**src/rtl/tt_sweep_ctrl_if.sv**
```systemverilog
`default_nettype none
// ============================================================================
// Module      : tt_sweep_ctrl_if
// Description : Signal bundle between a truth-table sweep controller and its
//               host plus the two combinational netlists it exercises.
//               slave  = controller side, master = host/netlist side.
// Revision    : 1.0 - initial release
// ============================================================================
interface tt_sweep_ctrl_if #(
  parameter int N_IN = 6
);
  // Host control
  logic                    start;
  logic                    abort;
  // Netlist bus
  logic [N_IN-1:0]         x;
  logic                    y_dut;
  logic                    y_ref;
  // Status and results
  logic                    busy;
  logic                    done;
  logic [(1<<N_IN)-1:0]    tt;
  logic [N_IN:0]           mism_cnt;
  logic [N_IN-1:0]         first_mism;
  logic                    first_valid;
  logic                    pass;
  logic [15:0]             sig;

  modport master (
    output start, abort, y_dut, y_ref,
    input  x, busy, done, tt, mism_cnt, first_mism, first_valid, pass, sig
  );

  modport slave (
    input  start, abort, y_dut, y_ref,
    output x, busy, done, tt, mism_cnt, first_mism, first_valid, pass, sig
  );
endinterface
`default_nettype wire

```
**src/rtl/tt_sweep_ctrl.sv**
```systemverilog
`default_nettype none
// ============================================================================
// Module      : tt_sweep_ctrl
// Description : Exhaustive truth-table sweep controller. Walks x through all
//               2^N_IN vectors, waits SETTLE cycles per vector, then samples
//               y_dut/y_ref, capturing the DUT truth table, mismatch count and
//               first failing vector.
//               Optional macro TT_MISR_EN adds a 16-bit MISR signature
//               (x^16+x^12+x^5+1) over the sampled y_dut stream; without it
//               sig is tied to zero.
// Revision    : 1.0 - initial release
// ============================================================================
module tt_sweep_ctrl #(
  parameter int N_IN   = 6,
  parameter int SETTLE = 1
) (
  input wire              clk,
  input wire              rst_n,
  tt_sweep_ctrl_if.slave  io_sweep
);

  localparam logic [N_IN-1:0] C_X_LAST    = {N_IN{1'b1}};
  localparam logic [N_IN-1:0] C_X_ONE     = N_IN'(1);
  localparam logic [N_IN:0]   C_MISM_ONE  = (N_IN+1)'(1);
  localparam logic [3:0]      C_SETTLE_LD = 4'(SETTLE);

  typedef enum logic [1:0] {
    S_IDLE   = 2'd0,
    S_SETTLE = 2'd1,
    S_SAMPLE = 2'd2,
    S_FINISH = 2'd3
  } state_t;

  state_t                  r_state;
  state_t                  w_state_nxt;

  logic [N_IN-1:0]         r_x;
  logic [3:0]              r_cnt;
  logic                    r_busy;
  logic                    r_done;
  logic [(1<<N_IN)-1:0]    r_tt;
  logic [N_IN:0]           r_mism;
  logic [N_IN-1:0]         r_first_mism;
  logic                    r_first_valid;
  logic                    r_pass;

  // Control strobes produced by the next-state logic
  logic                    w_accept;
  logic                    w_sample;
  logic                    w_last;
  logic                    w_fin;
  logic                    w_abort;
  logic                    w_dec;
  logic                    w_miscompare;

  assign w_miscompare = io_sweep.y_dut ^ io_sweep.y_ref;

  // State register
  always_ff @(posedge clk or negedge rst_n) begin
    if (!rst_n) begin
      r_state <= S_IDLE;
    end else begin
      r_state <= w_state_nxt;
    end
  end

  // Next-state and strobe decode; abort outranks sampling so an aborted
  // SAMPLE cycle leaves no trace in the results
  always_comb begin
    w_state_nxt = r_state;
    w_accept    = 1'b0;
    w_sample    = 1'b0;
    w_last      = 1'b0;
    w_fin       = 1'b0;
    w_abort     = 1'b0;
    w_dec       = 1'b0;
    case (r_state)
      S_IDLE: begin
        if (io_sweep.start) begin
          w_accept = 1'b1;
          if (SETTLE > 0) begin
            w_state_nxt = S_SETTLE;
          end else begin
            w_state_nxt = S_SAMPLE;
          end
        end
      end
      S_SETTLE: begin
        if (io_sweep.abort) begin
          w_abort     = 1'b1;
          w_state_nxt = S_IDLE;
        end else if (r_cnt == 4'd1) begin
          w_state_nxt = S_SAMPLE;
        end else begin
          w_dec = 1'b1;
        end
      end
      S_SAMPLE: begin
        if (io_sweep.abort) begin
          w_abort     = 1'b1;
          w_state_nxt = S_IDLE;
        end else begin
          w_sample = 1'b1;
          if (r_x == C_X_LAST) begin
            w_last      = 1'b1;
            w_state_nxt = S_FINISH;
          end else if (SETTLE > 0) begin
            w_state_nxt = S_SETTLE;
          end else begin
            w_state_nxt = S_SAMPLE;
          end
        end
      end
      S_FINISH: begin
        w_state_nxt = S_IDLE;
        if (io_sweep.abort) begin
          w_abort = 1'b1;
        end else begin
          w_fin = 1'b1;
        end
      end
      default: begin
        w_state_nxt = S_IDLE;
      end
    endcase
  end

  // Datapath: vector stepping, settle counter, result capture
  always_ff @(posedge clk or negedge rst_n) begin
    if (!rst_n) begin
      r_x           <= '0;
      r_cnt         <= '0;
      r_busy        <= 1'b0;
      r_done        <= 1'b0;
      r_tt          <= '0;
      r_mism        <= '0;
      r_first_mism  <= '0;
      r_first_valid <= 1'b0;
      r_pass        <= 1'b0;
    end else begin
      r_done <= 1'b0;
      if (w_accept) begin
        r_x           <= '0;
        r_cnt         <= C_SETTLE_LD;
        r_busy        <= 1'b1;
        r_tt          <= '0;
        r_mism        <= '0;
        r_first_valid <= 1'b0;
        r_pass        <= 1'b0;
      end
      if (w_dec) begin
        r_cnt <= r_cnt - 4'd1;
      end
      if (w_abort) begin
        r_busy <= 1'b0;
        r_x    <= '0;
      end
      if (w_sample) begin
        r_tt[r_x] <= io_sweep.y_dut;
        if (w_miscompare) begin
          r_mism <= r_mism + C_MISM_ONE;
          if (!r_first_valid) begin
            r_first_mism  <= r_x;
            r_first_valid <= 1'b1;
          end
        end
        if (w_last) begin
          r_done <= 1'b1;
        end else begin
          r_x   <= r_x + C_X_ONE;
          r_cnt <= C_SETTLE_LD;
        end
      end
      if (w_fin) begin
        r_busy <= 1'b0;
        r_x    <= '0;
        r_pass <= (r_mism == '0);
      end
    end
  end

`ifdef TT_MISR_EN
  localparam logic [15:0] C_MISR_SEED = 16'hFFFF;
  // Taps for x^12 and x^5; the x^0 term is folded into bit 0 with y_dut
  localparam logic [15:0] C_MISR_TAPS = 16'h1020;

  logic [15:0] r_sig;
  logic        w_fb;
  logic [15:0] w_sig_nxt;

  assign w_fb      = r_sig[15];
  assign w_sig_nxt = {r_sig[14:0], w_fb ^ io_sweep.y_dut} ^ ({16{w_fb}} & C_MISR_TAPS);

  // Signature register: seeded on start, one shift per sampled vector
  always_ff @(posedge clk or negedge rst_n) begin
    if (!rst_n) begin
      r_sig <= 16'h0000;
    end else if (w_accept) begin
      r_sig <= C_MISR_SEED;
    end else if (w_sample) begin
      r_sig <= w_sig_nxt;
    end
  end

  assign io_sweep.sig = r_sig;
`else
  assign io_sweep.sig = 16'h0000;
`endif

  assign io_sweep.x           = r_x;
  assign io_sweep.busy        = r_busy;
  assign io_sweep.done        = r_done;
  assign io_sweep.tt          = r_tt;
  assign io_sweep.mism_cnt    = r_mism;
  assign io_sweep.first_mism  = r_first_mism;
  assign io_sweep.first_valid = r_first_valid;
  assign io_sweep.pass        = r_pass;

endmodule
`default_nettype wire

```
**src/flat_wrapper.sv**
```systemverilog
// flat-port wrapper written by rule: the top's interface ports become plain ports
module tt_sweep_ctrl_flat 
#(
  parameter int N_IN   = 6,
  parameter int SETTLE = 1
)
  (clk, rst_n, io_sweep_start, io_sweep_abort, io_sweep_y_dut, io_sweep_y_ref, io_sweep_x, io_sweep_busy, io_sweep_done, io_sweep_tt, io_sweep_mism_cnt, io_sweep_first_mism, io_sweep_first_valid, io_sweep_pass, io_sweep_sig);
  tt_sweep_ctrl_if #(.N_IN(N_IN)) io_sweep_i ();
  input wire clk;
  input wire rst_n;
  input wire logic [$bits(io_sweep_i.start)-1:0] io_sweep_start;
  input wire logic [$bits(io_sweep_i.abort)-1:0] io_sweep_abort;
  input wire logic [$bits(io_sweep_i.y_dut)-1:0] io_sweep_y_dut;
  input wire logic [$bits(io_sweep_i.y_ref)-1:0] io_sweep_y_ref;
  output wire logic [$bits(io_sweep_i.x)-1:0] io_sweep_x;
  output wire logic [$bits(io_sweep_i.busy)-1:0] io_sweep_busy;
  output wire logic [$bits(io_sweep_i.done)-1:0] io_sweep_done;
  output wire logic [$bits(io_sweep_i.tt)-1:0] io_sweep_tt;
  output wire logic [$bits(io_sweep_i.mism_cnt)-1:0] io_sweep_mism_cnt;
  output wire logic [$bits(io_sweep_i.first_mism)-1:0] io_sweep_first_mism;
  output wire logic [$bits(io_sweep_i.first_valid)-1:0] io_sweep_first_valid;
  output wire logic [$bits(io_sweep_i.pass)-1:0] io_sweep_pass;
  output wire logic [$bits(io_sweep_i.sig)-1:0] io_sweep_sig;
  assign io_sweep_i.start = io_sweep_start;
  assign io_sweep_i.abort = io_sweep_abort;
  assign io_sweep_i.y_dut = io_sweep_y_dut;
  assign io_sweep_i.y_ref = io_sweep_y_ref;
  assign io_sweep_x = io_sweep_i.x;
  assign io_sweep_busy = io_sweep_i.busy;
  assign io_sweep_done = io_sweep_i.done;
  assign io_sweep_tt = io_sweep_i.tt;
  assign io_sweep_mism_cnt = io_sweep_i.mism_cnt;
  assign io_sweep_first_mism = io_sweep_i.first_mism;
  assign io_sweep_first_valid = io_sweep_i.first_valid;
  assign io_sweep_pass = io_sweep_i.pass;
  assign io_sweep_sig = io_sweep_i.sig;
  tt_sweep_ctrl #(.N_IN(N_IN), .SETTLE(SETTLE)) u_core (.clk(clk), .rst_n(rst_n), .io_sweep(io_sweep_i));
endmodule
```
**config.mk**
```make
export PLATFORM = asap7
export DESIGN_NAME = tt_sweep_ctrl_flat
export DESIGN_NICKNAME = d
export VERILOG_FILES = /design/src/rtl/tt_sweep_ctrl_if.sv /design/src/rtl/tt_sweep_ctrl.sv /design/src/flat_wrapper.sv
export SDC_FILE = /design/constraint.sdc
export NUM_CORES = 1
export LEC_CHECK = 0
export ABC_AREA = 1
export ABC_CLOCK_PERIOD_IN_PS = 481
export BUFFER_PORTS_ARGS = -buffer_cell BUFx4_ASAP7_75t_R
export CORE_MARGIN = 1.5
export CORE_UTILIZATION = 35
export CORNER = WC
export CTS_BUF_LIST = BUFx8_ASAP7_75t_R
export DETAILED_ROUTE_END_ITERATION = 16
export PLACE_DENSITY = 0.67
export SLEW_MARGIN = 20
export SYNTH_ARGS = -nofsm -noshare
export SYNTH_HDL_FRONTEND = slang
export SYNTH_SLANG_ARGS = --single-unit
export TNS_END_PERCENT = 1
```
**constraint.sdc**
```tcl
# times in ps, capacitances in fF
create_clock -name clk -period 481 [get_ports clk]
set_input_delay 48.1 -clock clk [delete_from_list [all_inputs] [get_ports clk]]
set_output_delay 48.1 -clock clk [all_outputs]
set_load 0.5 [all_outputs]
```
After elaboration in Yosys (flattened, before gate mapping)
Cells that the tools add are included.
Widths: inputs -> output; s select.
- register bits: 93
- add/subtract/negate cells: 3
- $lt $le $gt $ge: 2
- eq/ne operators: 7
- muxes and demuxes: 47
- bitwise logic cells: 2
- reduce and logical (&&, ||, !) cells: 8
- operators by type and width (kind ; number):
    $mux 64 ; 2
    $bwmux 64 ; 1
    $mux 6 ; 5
    $mux 1 ; 25
    $mux 7 ; 3
    $mux 4 ; 4
    $mux 2 ; 5
    $pmux 2 s4 ; 1
    $add 7x1->7 const B ; 1
    $logic_not 7->1 ; 1
    $lt 6x7->1 const B ; 1
    $add 6x1->6 const B ; 1
    $demux 1 s6 ; 1
    $eq 6x6->1 const B ; 1
    $ge 6x1->1 const B ; 1
    $eq 2x2->1 const B ; 2
    $eq 4x1->1 const B ; 1
    $sub 4x1->4 const B ; 1
    $ne 3x2->1 const B ; 1
    $reduce_and 3->1 ; 1
    $reduce_bool 3->1 ; 1
    $reduce_or 3->1 ; 1
    $eq 2x1->1 const B ; 1
    $logic_not 2->1 ; 1
    6 further kinds ; 6

Longest topological paths before layout
Gate-level depths: netlist (run 1).
- word-level depth: 7
- depth in mapped cells: 8
- gate-level depth less buffers: 7

Worst setup path before layout (run 1)
Ideal clock, no wire load.
- path kind: reg2reg
- from: register u_core.r_state[1]
- to: register u_core.r_x[1] (netlist: u_core.io_sweep.x[1])
- data arrival time: 372.0 ps
- slack: 71.8 ps
- cell stages (with the launch flop): 9
- buffers on the path: 2
- period minus slack after synthesis: 409.2 ps
- cells stage by stage: DFFASRHQNx1 INVx3 AND3x2 BUFx12f BUFx12f OAI21x1 INVx4 NAND2x1 AOI21x1
- longest elaborated chain between the ends: 7
- elaborated cells on any way between the ends: 15
- RTL lines (item ; line ; RTL):
    start, declared ; tt_sweep_ctrl.sv:34 ; state_t r_state;
    start signal, assigned ; tt_sweep_ctrl.sv:63 ; r_state <= w_state_nxt;
    $eq 2x1->1, or another cell as far along ; tt_sweep_ctrl.sv:77 ; case (r_state)
    $reduce_or 3->1 (no line) or $mux 1 (tied branches) ; -- ;
    $mux 1 or $mux 6 (tied branches) ; -- ;
    $mux 6 ; tt_sweep_ctrl.sv:154 ; if (w_abort) begin
    $mux 6 ; tt_sweep_ctrl.sv:167 ; if (w_last) begin
    $mux 6 ; tt_sweep_ctrl.sv:158 ; if (w_sample) begin
    $mux 6 (*) ; tt_sweep_ctrl.sv:174 ; if (w_fin) begin
    end signal, assigned ; tt_sweep_ctrl.sv:170 ; r_x <= r_x + C_X_ONE;
    end, declared ; tt_sweep_ctrl.sv:37 ; logic [N_IN-1:0] r_x;
Mark *: on every way between the ends. The rest lies on a longest branch, timed or not.
A chain may end at the register's enable or synchronous reset.

Final worst setup path (run 1)
- from: register u_core.r_state[1]
- to: register u_core.r_tt[25] (netlist: u_core.io_sweep.tt[25])
- longest elaborated chain between the ends: 5
- elaborated cells on any way between the ends: 7
- RTL lines (item ; line ; RTL):
    $logic_not 2->1 ; tt_sweep_ctrl.sv:77 ;
    $mux 1 ; tt_sweep_ctrl.sv:77 ;
    $mux 64 ; tt_sweep_ctrl.sv:142 ; if (w_accept) begin
    $bwmux 64 ; tt_sweep_ctrl.sv:159 ; r_tt[r_x] <= io_sweep.y_dut;
    $mux 64 (*) ; tt_sweep_ctrl.sv:158 ;
    end signal, assigned by index ; tt_sweep_ctrl.sv:159 ;
    end, declared ; tt_sweep_ctrl.sv:41 ; logic [(1<<N_IN)-1:0] r_tt;
Marks and branches as above.

==> results of run 1 <==
## power by group
group          total [uW]  internal [uW]  switching, uW
clock network         125           59.6           65.1
logic                 136           54.9           79.8
registers             149            133           15.7
total                 410            248            161
## cell type report
cell class	instances	area, um^2	share of cell area (%)
Multi-Input combinational cell	385	36.7	37.1
Sequential cell	93	35.3	35.6
Timing Repair Buffer	114	11.3	11.4
Inverter	117	5.44	5.50
Tie cell	109	4.77	4.82
Tap cell	112	3.27	3.30
Clock buffer	10	1.75	1.77
Clock inverter	6	0.467	0.471
## logic make-up (layout without fill, tap and decap cells)
| kind of cell | count (synthesis) | count (layout) |
|---|---|---|
| compound gates | 104 | 104 |
| buf+inv | 161 | 247 |
| other cells | 2 | 109 |
| flops | 93 | 93 |
| xor+xnor | 8 | 8 |
| simple gates | 273 | 273 |
## placed cells by master, fill, tap and decap left out
| cell | count |
|---|---|
| AND2x2_ASAP7_75t_R | 8 |
| AND3x1_ASAP7_75t_R | 22 |
| AND3x2_ASAP7_75t_R | 1 |
| AND4x1_ASAP7_75t_R | 2 |
| AO21x1_ASAP7_75t_R | 68 |
| AO22x1_ASAP7_75t_R | 3 |
| AOI21x1_ASAP7_75t_R | 11 |
| BUFx2_ASAP7_75t_R | 15 |
| BUFx3_ASAP7_75t_R | 2 |
| BUFx4_ASAP7_75t_R | 92 |
| BUFx5_ASAP7_75t_R | 2 |
| BUFx6f_ASAP7_75t_R | 3 |
| BUFx8_ASAP7_75t_R | 10 |
| DFFASRHQNx1_ASAP7_75t_R | 93 |
| INVx1_ASAP7_75t_R | 101 |
| INVx2_ASAP7_75t_R | 14 |
| INVx3_ASAP7_75t_R | 4 |
| INVx4_ASAP7_75t_R | 3 |
| INVx6_ASAP7_75t_R | 1 |
| NAND2x1_ASAP7_75t_R | 144 |
| NAND2x2_ASAP7_75t_R | 9 |
| NAND3x1_ASAP7_75t_R | 8 |
| NOR2x1_ASAP7_75t_R | 17 |
| NOR2x2_ASAP7_75t_R | 2 |
| NOR3x1_ASAP7_75t_R | 2 |
| OA21x2_ASAP7_75t_R | 6 |
| OAI21x1_ASAP7_75t_R | 16 |
| OR3x1_ASAP7_75t_R | 58 |
| TIEHIx1_ASAP7_75t_R | 93 |
| TIELOx1_ASAP7_75t_R | 16 |
| XOR2x2_ASAP7_75t_R | 8 |
## registers in the layout, indices dropped and copies added, names as in the netlist
| register | count |
|---|---|
| u_core.io_sweep.tt | 64 |
| u_core.io_sweep.mism_cnt | 7 |
| u_core.io_sweep.first_mism | 6 |
| u_core.io_sweep.x | 6 |
| u_core.r_cnt | 4 |
| u_core.r_state | 2 |
| u_core.io_sweep.busy | 1 |
| u_core.io_sweep.done | 1 |
| u_core.io_sweep.first_valid | 1 |
| u_core.io_sweep.pass | 1 |
## per-stage QoR
stage / cell area (um^2) / total power [uW] / hold slack [ps] / util [%]
finish: 99.0 / 410 / -4.43 / 43.0
global route: 99.0 / 425 / 2.22 / 43.0
CTS: 99.0 / 412 / 7.66 / 43.0
detailed placement: 96.7 / 288 / 82.3 / 42.0
global placement: 96.7 / 288 / 82.2 / 42.0
floorplan: 86.0 / 260 / 19.9 / -
## metal layers
layer  part of all wire (%)  vias up  global-route usage (%)
M1                        -     2232                       -
M2                       40     3341                    16.8
M3                       49      401                    14.3
M4                      9.0       59                    1.85
M5                      2.4        0                    1.65
M6                        0        0                       0
M7                        0        -                       0
## worst max path at each step
| stage | slack (ps) | to | cells past startpoint | from |
|---|---|---|---|---|
| 2_1_floorplan | 72 | u_core.io_sweep.x[1] | 8 | u_core.r_state[1] |
| 3_3_place_gp | 41 | u_core.io_sweep.tt[39] | 7 | u_core.r_state[1] |
| 3_5_place_dp | 43 | u_core.io_sweep.tt[39] | 7 | u_core.r_state[1] |
| 4_1_cts | 41 | u_core.io_sweep.tt[39] | 7 | u_core.r_state[1] |
| 5_1_grt | 27 | u_core.io_sweep.tt[39] | 7 | u_core.r_state[1] |
| 6_report | 39 | u_core.io_sweep.tt[25] | 7 | u_core.r_state[1] |
## worst max-delay path: cells and delay by family, from the launching register on
family                 cells  cell delay, ps
AND/OR/NAND/NOR            4             128
flip-flops                 1             106
buffers and inverters      2             134
AO/OA/AOI/OAI              1              39
==> run summary, run 1 <==
status - finished with violations
violations in the final reports - hold timing
worst endpoint required time - 530 ps
peak supply drop - 0.00163 V
worst setup slack for register-to-register paths - 39 ps
compound-cell area share of the yosys netlist - 12.4%
critical path fanouts, max - 24
WL M3 - 961 um
M2 wire length - 776 um
length of routed M4 wiring - 177 um
io pins - 109
warnings from Yosys - 1
Hold Fails Final Rpt - 1
nature of the critical path endpoint - flip-flop
share of the yosys chip area belonging to registers - 43.4%
number of nets with antenna violations after routing - 0
launching element type of the critical path - flip-flop
Max Fclk - 2.26 GHz
final total negative setup slack - 0 ps
most used flip-flop cell after synthesis - DFFASRHQNx1_ASAP7_75t_R
number of core rows - 56
Initial Utilization - 35.3%
Synth cell types - 29
cell chosen for the clock root - BUFx8_ASAP7_75t_R
hold crit path type - primary input to async pin
post-cts hold buffer count - 0
worst-case headroom to the max-slew limit - 27.1%
Port Buffer Count - 92
setup violation total in the final timing report - 0
number of H-tree levels - 3
final cell count without fillers - 946
area of the die - 333 um^2
Setup Crit Path Kind - flip-flop to flip-flop
number of remaining DRC errors - 0
crit-path max cell delay - 106 ps
Num CTS Buffers - 9
Die H - 18.2 um
clock sink count - 93
Setup Buffers After CTS - 0
proportion of register bits with asynchronous set or reset after synthesis - 100%
final critical delay including setup and external delays - 442 ps
worst-case clock skew - 4.29 ps
share of the cycle needed by the critical path after routing - 91.8%
worst-case reg-to-reg path depth - 7
number of DRC markers after the initial detailed-route iteration - 155
count of nets after finishing - 835
Core Box Area - 230 um^2
Worst-Margin Slew - 233 ps
vias in the first global route - 5,525
unrepaired setup endpoints after global routing - no
Synth area leader - DFFASRHQNx1_ASAP7_75t_R
Most common cell on crit path - NAND2x1_ASAP7_75t_R
gate count of the mapped netlist - 641
synthesis-stage register bit count - 93
main combinational cell family by area after synthesis - simple AND/OR/NAND/NOR gates
Tot GR Track Use - 7.09%
area share of xor/xnor cells in the synthesized design - 1.58%
critical path arrival - 491 ps
startpoint of the most critical register-to-register path - u_core.r_state[1]
reg2reg end - u_core.io_sweep.tt[25]
number of filler instances in the final layout - 1,244
detail-routed via count per cell - 6.38
number of antenna diodes - 0
pin count of the biggest net entering global routing - 56
horizontal die dimension - 18.2 um
Routed wire per std cell - 2.08 um
biggest area contributors in the synthesized netlist - DFFASRHQNx1_ASAP7_75t_R (43%), NAND2x1_ASAP7_75t_R (15%), AO21x1_ASAP7_75t_R (7.3%), OR3x1_ASAP7_75t_R (6.2%), INVx1_ASAP7_75t_R (5.4%)
max-cap viol count - 0
Worst Hold Margin - -4.43 ps
clock tree from TritonCTS - built
post-synthesis simple-gate area fraction - 31.1%
share of layout cells above drive strength 1 - 21.6%
detailed placement HPWL - 1460 um
final critical-path setup slack - 39.3 ps
cells along the critical path - BUFx2 > AND2x2 > NAND2x2 > BUFx5 > NAND2x1 > AO21x1 > NAND2x1
top post-synthesis cells by count - NAND2x1_ASAP7_75t_R (144), INVx1_ASAP7_75t_R (101), DFFASRHQNx1_ASAP7_75t_R (93)
gpl congestion - 0.555
Resize count post-CTS - 0
number of cells after detailed placement - 930
power density over the cells - 4140 mW/mm^2
synthesized cell area - 81.3 um^2
Syn-to-layout area delta - 21.7%
cell leakage power - 1.23 uW
number of buffers on the longest clock path - 2
dominant cell by count in the synthesized netlist - NAND2x1_ASAP7_75t_R
adder and majority gate portion of the synthesized area - 0%
wire length of the first global-routing pass - 3040 um
overflow left after global routing - 0
clock-pin slew on the worst setup and hold paths - 28 ps
top-area cell type share of the netlist area - 43.4%
slowest stage cell on the critical path - DFFASRHQNx1_ASAP7_75t_R
final number of max-transition violations - 0
detailed-route wire length - 1960 um
number of vias in the routed layout - 6,033
synthesized area divided by synthesized cell count - 0.127 um^2
worst skew pair latency - 78 ps
post-placement setup slack - 43.0 ps
number of search-and-repair iterations in the first detailed-routing pass - 3
No activity file was read; power rests on OpenSTA's default activity.
==> run 2, diff against run 1 <==
--- a/config.mk
+++ b/config.mk
@@ -11,7 +11,6 @@
 export CORE_MARGIN = 1.5
 export CORE_UTILIZATION = 35
 export CORNER = WC
-export CTS_BUF_LIST = BUFx8_ASAP7_75t_R
 export DETAILED_ROUTE_END_ITERATION = 16
 export PLACE_DENSITY = 0.67
 export SLEW_MARGIN = 20
==> run 2 against run 1 <==
Compared with the run above: the run now ends clean; worst hold slack gained 17 ps; critical path depth is the same; final cell count grew 0.32%; sequential power is essentially flat; clock power shrank 14%; clock-buffer cell count grew 2; largest cell class unchanged; utilization shrank 0.11 points; via count grew 0.22%; power shrank 4.3%; critical path type unchanged; fmax shrank 0.59%.
==> run summary, run 2 (synthesis gave the netlist of run 1 again) <==
peak supply drop - 0.00137 V (was 0.00163 V)
pin count of the biggest net entering global routing - 56 (unchanged)
Buf+Inv Stages, Crit Path - 2 (unchanged)
final total negative setup slack - 0 ps (unchanged)
hold crit path type - primary input to flip-flop (was primary input to async pin)
number of remaining DRC errors - 0 (unchanged)
vias in the first global route - 5,548 (was 5,525)
wire length of the first global-routing pass - 3050 um (was 3040 um)
Core Box Area - 230 um^2 (unchanged)
detailed-route wire length - 1970 um (was 1960 um)
detailed placement HPWL - 1460 um (unchanged)
cell chosen for the clock root - BUFx4_ASAP7_75t_R (was BUFx8_ASAP7_75t_R)
slowest stage cell on the critical path - DFFASRHQNx1_ASAP7_75t_R (unchanged)
Resize count post-CTS - 0 (unchanged)
crit-path max cell delay - 112 ps (was 106 ps)
Most common cell on crit path - NAND2x1_ASAP7_75t_R (unchanged)
Max Fclk - 2.25 GHz (was 2.26 GHz)
power density over the cells - 3970 mW/mm^2 (was 4140 mW/mm^2)
number of buffers on the longest clock path - 2 (unchanged)
detail-routed via count per cell - 6.37 (was 6.38)
Num CTS Buffers - 9 (unchanged)
number of filler instances in the final layout - 1,250 (was 1,244)
nature of the critical path endpoint - flip-flop (unchanged)
setup violation total in the final timing report - 0 (unchanged)
io pins - 109 (unchanged)
launching element type of the critical path - flip-flop (unchanged)
Tot GR Track Use - 7.12% (was 7.09%)
cells along the critical path - BUFx2 > AND2x2 > NAND2x2 > BUFx5 > NAND2x1 > AO21x1 > NAND2x1 (unchanged)
number of H-tree levels - 3 (unchanged)
worst-case clock skew - 6.52 ps (was 4.29 ps)
number of DRC markers after the initial detailed-route iteration - 200 (was 155)
worst skew pair latency - 97 ps (was 78 ps)
share of the cycle needed by the critical path after routing - 92.4% (was 91.8%)
Port Buffer Count - 92 (unchanged)
cell leakage power - 1.22 uW (was 1.23 uW)
post-route cell area - 98.7 um^2 (was 99.0 um^2)
clock tree from TritonCTS - built (unchanged)
gpl congestion - 0.555 (unchanged)
clock sink count - 93 (unchanged)
horizontal die dimension - 18.2 um (unchanged)
number of nets with antenna violations after routing - 0 (unchanged)
Syn-to-layout area delta - 21.4% (was 21.7%)
unrepaired setup endpoints after global routing - no (unchanged)
number of core rows - 56 (unchanged)
Worst-Margin Slew - 235 ps (was 233 ps)
number of antenna diodes - 0 (unchanged)
number of vias in the routed layout - 6,046 (was 6,033)
Initial Utilization - 35.3% (unchanged)
max-cap viol count - 0 (unchanged)
Die H - 18.2 um (unchanged)
kind of cell adding the most delay to the critical path - buffers and inverters (unchanged)
number of search-and-repair iterations in the first detailed-routing pass - 4 (was 3)
placed cell areas - 96.7 um^2 (unchanged)
overflow left after global routing - 0 (unchanged)
commonest non-fill, non-tap cell in the layout - NAND2x1_ASAP7_75t_R (unchanged)
most frequent cells in the layout - NAND2x1_ASAP7_75t_R (144), BUFx4_ASAP7_75t_R (101), INVx1_ASAP7_75t_R (100), DFFASRHQNx1_ASAP7_75t_R (93), TIEHIx1_ASAP7_75t_R (93) (was NAND2x1_ASAP7_75t_R (144), INVx1_ASAP7_75t_R (101), DFFASRHQNx1_ASAP7_75t_R (93), TIEHIx1_ASAP7_75t_R (93), BUFx4_ASAP7_75t_R (92))
share of layout cells above drive strength 1 - 22.0% (was 21.6%)
final number of max-transition violations - 0 (unchanged)
Routed wire per std cell - 2.07 um (was 2.08 um)
count of nets after finishing - 838 (was 835)
worst-case headroom to the max-slew limit - 26.6% (was 27.1%)
final critical delay including setup and external delays - 444 ps (was 442 ps)
critical path fanouts, max - 24 (unchanged)
status - completed (was finished with violations)
critical path arrival - 513 ps (was 491 ps)
clock-pin slew on the worst setup and hold paths - 43 ps (was 28 ps)
Setup Crit Path Kind - flip-flop to flip-flop (unchanged)
max reg flops - 64 (unchanged)
area of the die - 333 um^2 (unchanged)
worst endpoint required time - 549 ps (was 530 ps)
Hold Fails Final Rpt - 0 (was 1)
## run 2: cell types whose count changed in the layout (fill, tap and decap cells not counted)
cell                before  now
BUFx2_ASAP7_75t_R       15   19
BUFx4_ASAP7_75t_R       92  101
BUFx10_ASAP7_75t_R       0    1
INVx2_ASAP7_75t_R       14   13
BUFx8_ASAP7_75t_R       10    1
INVx1_ASAP7_75t_R      101  100
## run 2: tightest hold or removal path: cells and delay by family
kind                   cells  cell delay [ps]
buffers and inverters      1               31
AND/OR/NAND/NOR            2               58
## run 2: area by class of cell
| type | count | area, um^2 | area share, % |
|---|---|---|---|
| Multi-Input combinational cell | 385 | 36.7 | 37.2 |
| Sequential cell | 93 | 35.3 | 35.7 |
| Timing Repair Buffer | 117 | 11.5 | 11.7 |
| Inverter | 117 | 5.44 | 5.51 |
| Tie cell | 109 | 4.77 | 4.83 |
| Tap cell | 112 | 3.27 | 3.31 |
| Clock buffer | 12 | 1.37 | 1.39 |
| Clock inverter | 4 | 0.365 | 0.369 |
## run 2: worst paths after layout
path / end / slack, ps / start / depth (start not counted)
max: u_core.io_sweep.tt[39] / 37 / u_core.r_state[1] / 7
min: u_core.r_cnt[1] / 12 / io_sweep_start / 3
max reg2reg: u_core.io_sweep.tt[39] / 37 / u_core.r_state[1] / 7
min reg2reg: u_core.io_sweep.first_mism[3] / 81 / u_core.io_sweep.first_mism[3] / 1
max in group asynchronous: u_core.io_sweep.tt[26] / 294 / rst_n / 4
min in group asynchronous: u_core.io_sweep.tt[6] / 18 / rst_n / 3
## run 2: metal layers
layer | global-route usage, % | wire, um
M2 | 16.8 | 778
M3 | 14.4 | 961
M4 | 1.85 | 180
M5 | 1.68 | 48
M6 | 0 | 0
M7 | 0 | 0
## run 2: power by group
group          internal, uW  switching [uW]  total (uW)
registers               133            15.6         148
logic                  55.2            80.1         136
clock network          43.9            63.6         108
## run 2: timing repair
item / in CTS / in global routing
hold endpoints to repair: 53 / 1
setup buffers: 0 / 0
endpoints found under the setup margin: 0 / 0
hold buffers: 2 / 1
## run 2: metrics by stage
step | worst slack (ps) | cells | hold slack [ps] | power, uW | util [%]
after floorplan | 71.8 | 748 | 19.9 | 260 | -
after global placement | 40.6 | 930 | 82.2 | 288 | 42.0
final | 36.7 | 949 | 12.2 | 392 | 42.9
after CTS | 36.8 | 948 | 4.51 | 394 | 42.8
after global routing | 22.9 | 949 | 9.65 | 407 | 42.9
after detailed placement | 43.0 | 930 | 82.3 | 288 | 42.0
==> run 3, diff against run 2 <==
--- a/config.mk
+++ b/config.mk
@@ -8,11 +8,14 @@
 export ABC_AREA = 1
 export ABC_CLOCK_PERIOD_IN_PS = 481
 export BUFFER_PORTS_ARGS = -buffer_cell BUFx4_ASAP7_75t_R
+export CELL_PAD_IN_SITES_DETAIL_PLACEMENT = 1
+export CELL_PAD_IN_SITES_GLOBAL_PLACEMENT = 1
 export CORE_MARGIN = 1.5
 export CORE_UTILIZATION = 35
 export CORNER = WC
 export DETAILED_ROUTE_END_ITERATION = 16
-export PLACE_DENSITY = 0.67
+export PLACE_DENSITY = 0.78
+export REMOVE_ABC_BUFFERS = 1
 export SLEW_MARGIN = 20
 export SYNTH_ARGS = -nofsm -noshare
 export SYNTH_HDL_FRONTEND = slang
==> run 3 against run 2 <==
Compared with the run above: critical path depth fell by 1; first-iteration DRC count decreased by 48%; global-route usage fell by 0.087 points; utilization fell by 0.20 points; fmax fell by 3.1%; non-clock buffer count shrank 4; worst hold slack worse by 6.0 ps.
==> run summary, run 3 (synthesis gave the netlist of run 1 again) <==
Routed wire per std cell - 2.05 um (was 2.07 um)
number of H-tree levels - 3 (unchanged)
number of antenna diodes - 0 (unchanged)
final number of max-transition violations - 0 (unchanged)
Syn-to-layout area delta - 20.8% (was 21.4%)
status - completed (unchanged)
Core Box Area - 230 um^2 (unchanged)
launching element type of the critical path - flip-flop (unchanged)
io pins - 109 (unchanged)
worst-case headroom to the max-slew limit - 37.3% (was 26.6%)
number of core rows - 56 (unchanged)
clock tree from TritonCTS - built (unchanged)
clock-pin slew on the worst setup and hold paths - 44 ps (was 43 ps)
detailed-route wire length - 1940 um (was 1970 um)
detail-routed via count per cell - 6.25 (was 6.37)
worst endpoint required time - 551 ps (was 549 ps)
Worst-Margin Slew - 201 ps (was 235 ps)
power density over the cells - 3910 mW/mm^2 (was 3970 mW/mm^2)
number of remaining DRC errors - 0 (unchanged)
sequential cell area - 35.3 um^2 (unchanged)
Setup Crit Path Kind - flip-flop to flip-flop (unchanged)
worst skew pair latency - 97 ps (about the same)
clock sink count - 93 (unchanged)
Num CTS Buffers - 9 (unchanged)
Tot GR Track Use - 7.03% (was 7.12%)
worst setup slack for register-to-register paths - 23 ps (was 37 ps)
final critical delay including setup and external delays - 458 ps (was 444 ps)
wire length of the first global-routing pass - 3050 um (about the same)
final critical-path setup slack - 22.6 ps (was 36.7 ps)
Port Buffer Count - 92 (unchanged)
number of DRC markers after the initial detailed-route iteration - 104 (was 200)
final cell count without fillers - 945 (was 949)
number of search-and-repair iterations in the first detailed-routing pass - 4 (unchanged)
startpoint of the most critical register-to-register path - u_core.r_state[0] (was u_core.r_state[1])
cells along the critical path - AND3x2 > BUFx6f > NAND2x1 > INVx2 > AO21x1 > NAND2x1 (was BUFx2 > AND2x2 > NAND2x2 > BUFx5 > NAND2x1 > AO21x1 > NAND2x1)
crit-path max cell delay - 134 ps (was 112 ps)
cell leakage power - 1.21 uW (was 1.22 uW)
area of the multi-input gates - 36.7 um^2 (unchanged)
number of buffers on the longest clock path - 2 (unchanged)
horizontal die dimension - 18.2 um (unchanged)
kind of cell adding the most delay to the critical path - simple AND/OR/NAND/NOR gates (was buffers and inverters)
overflow left after global routing - 0 (unchanged)
critical path fanouts, max - 14 (was 24)
share of layout cells above drive strength 1 - 21.6% (was 22.0%)
Max Fclk - 2.18 GHz (was 2.25 GHz)
Initial Utilization - 35.3% (unchanged)
Resize count post-CTS - 0 (unchanged)
nature of the critical path endpoint - flip-flop (unchanged)
number of cells after detailed placement - 926 (was 930)
slowest stage cell on the critical path - DFFASRHQNx1_ASAP7_75t_R (unchanged)
number of nets with antenna violations after routing - 0 (unchanged)
post-placement setup slack - 33.9 ps (was 43.0 ps)
hold crit path type - primary input to async pin (was primary input to flip-flop)
max reg flops - 64 (unchanged)
area of the die - 333 um^2 (unchanged)
critical path arrival - 528 ps (was 513 ps)
detailed placement HPWL - 1490 um (was 1460 um)
commonest non-fill, non-tap cell in the layout - NAND2x1_ASAP7_75t_R (unchanged)
Buf+Inv Stages, Crit Path - 2 (unchanged)
worst-case clock skew - 6.85 ps (was 6.52 ps)
most frequent cells in the layout - NAND2x1_ASAP7_75t_R (144), BUFx4_ASAP7_75t_R (101), INVx1_ASAP7_75t_R (100), DFFASRHQNx1_ASAP7_75t_R (93), TIEHIx1_ASAP7_75t_R (93) (unchanged)
unrepaired setup endpoints after global routing - no (unchanged)
number of vias in the routed layout - 5,907 (was 6,046)
number of filler instances in the final layout - 1,523 (was 1,250)
reg2reg end - u_core.io_sweep.tt[60] (was u_core.io_sweep.tt[39])
pin count of the biggest net entering global routing - 51 (was 56)
max-cap viol count - 0 (unchanged)
gpl congestion - 0.574 (was 0.555)
peak supply drop - 0.00151 V (was 0.00137 V)
Die H - 18.2 um (unchanged)
vias in the first global route - 5,526 (was 5,548)
cell chosen for the clock root - BUFx4_ASAP7_75t_R (unchanged)
beginning of the critical path - u_core.r_state[0] (was u_core.r_state[1])
Worst Hold Margin - 6.11 ps (was 12.2 ps)
setup violation total in the final timing report - 0 (unchanged)
Most common cell on crit path - NAND2x1_ASAP7_75t_R (unchanged)
share of the cycle needed by the critical path after routing - 95.3% (was 92.4%)
count of nets after finishing - 834 (was 838)
Hold Fails Final Rpt - 0 (unchanged)
worst-case reg-to-reg path depth - 6 (was 7)
## run 3: through the flow
stage / area [um^2] / TNS, ps / utilization (%) / total power [uW]
2_1_floorplan: 82.1 / -2979 / - / 243
3_3_place_gp: 96.5 / 0 / 41.9 / 287
3_5_place_dp: 96.5 / 0 / 41.9 / 289
4_1_cts: 98.2 / 0 / 42.7 / 387
5_1_grt: 98.2 / 0 / 42.7 / 401
6_report: 98.2 / 0 / 42.7 / 384
## run 3: area by class of cell
type	instances	share of cell area [%]
multi-input cells	385	37.3
flip-flops and latches	93	35.9
clock inverters	7	0.623
well taps	112	3.32
inverters	117	5.54
repair buffers	113	11.5
clock buffers	9	0.935
tie cells	109	4.85
## run 3: worst max path at each step
stage	cells past startpoint	endpoint
after floorplan	5	u_core.io_sweep.x[1]
after global placement	6	u_core.io_sweep.tt[60]
after detailed placement	6	u_core.io_sweep.tt[52]
after CTS	6	u_core.io_sweep.tt[60]
after global routing	6	u_core.io_sweep.tt[60]
final	6	u_core.io_sweep.tt[60]
## run 3: worst register-to-register path, delay by kind of cell (launching register included)
family / cells / stage delay [ps]
DFF: 1 / 134
AOI/OAI and AO/OA: 1 / 46
buffers and inverters: 2 / 97
and+or+nand+nor: 3 / 154
## run 3: metal layers
layer  wire (um)  vias up  part of all wire (%)  track usage (%)
M7             0        -                     0                0
M1             -     2230                     -                -
M3           962      276                    50             14.3
M4           128       64                   6.6             1.98
M6             0        0                     0                0
M2           799     3337                    41             16.2
M5            50        0                   2.6             1.76
## run 3: where the power goes
| part | internal, uW | leakage, uW | switching, uW |
|---|---|---|---|
| registers | 133 | 0.174 | 18.0 |
| clock network | 32.8 | 0.0248 | 66.8 |
| logic | 53.8 | 1.01 | 78.9 |
## run 3: timing repair
action                    4_1_cts  5_1_grt
hold buffers                    3        0
setup buffers                   0        0
hold endpoints to repair       50        0
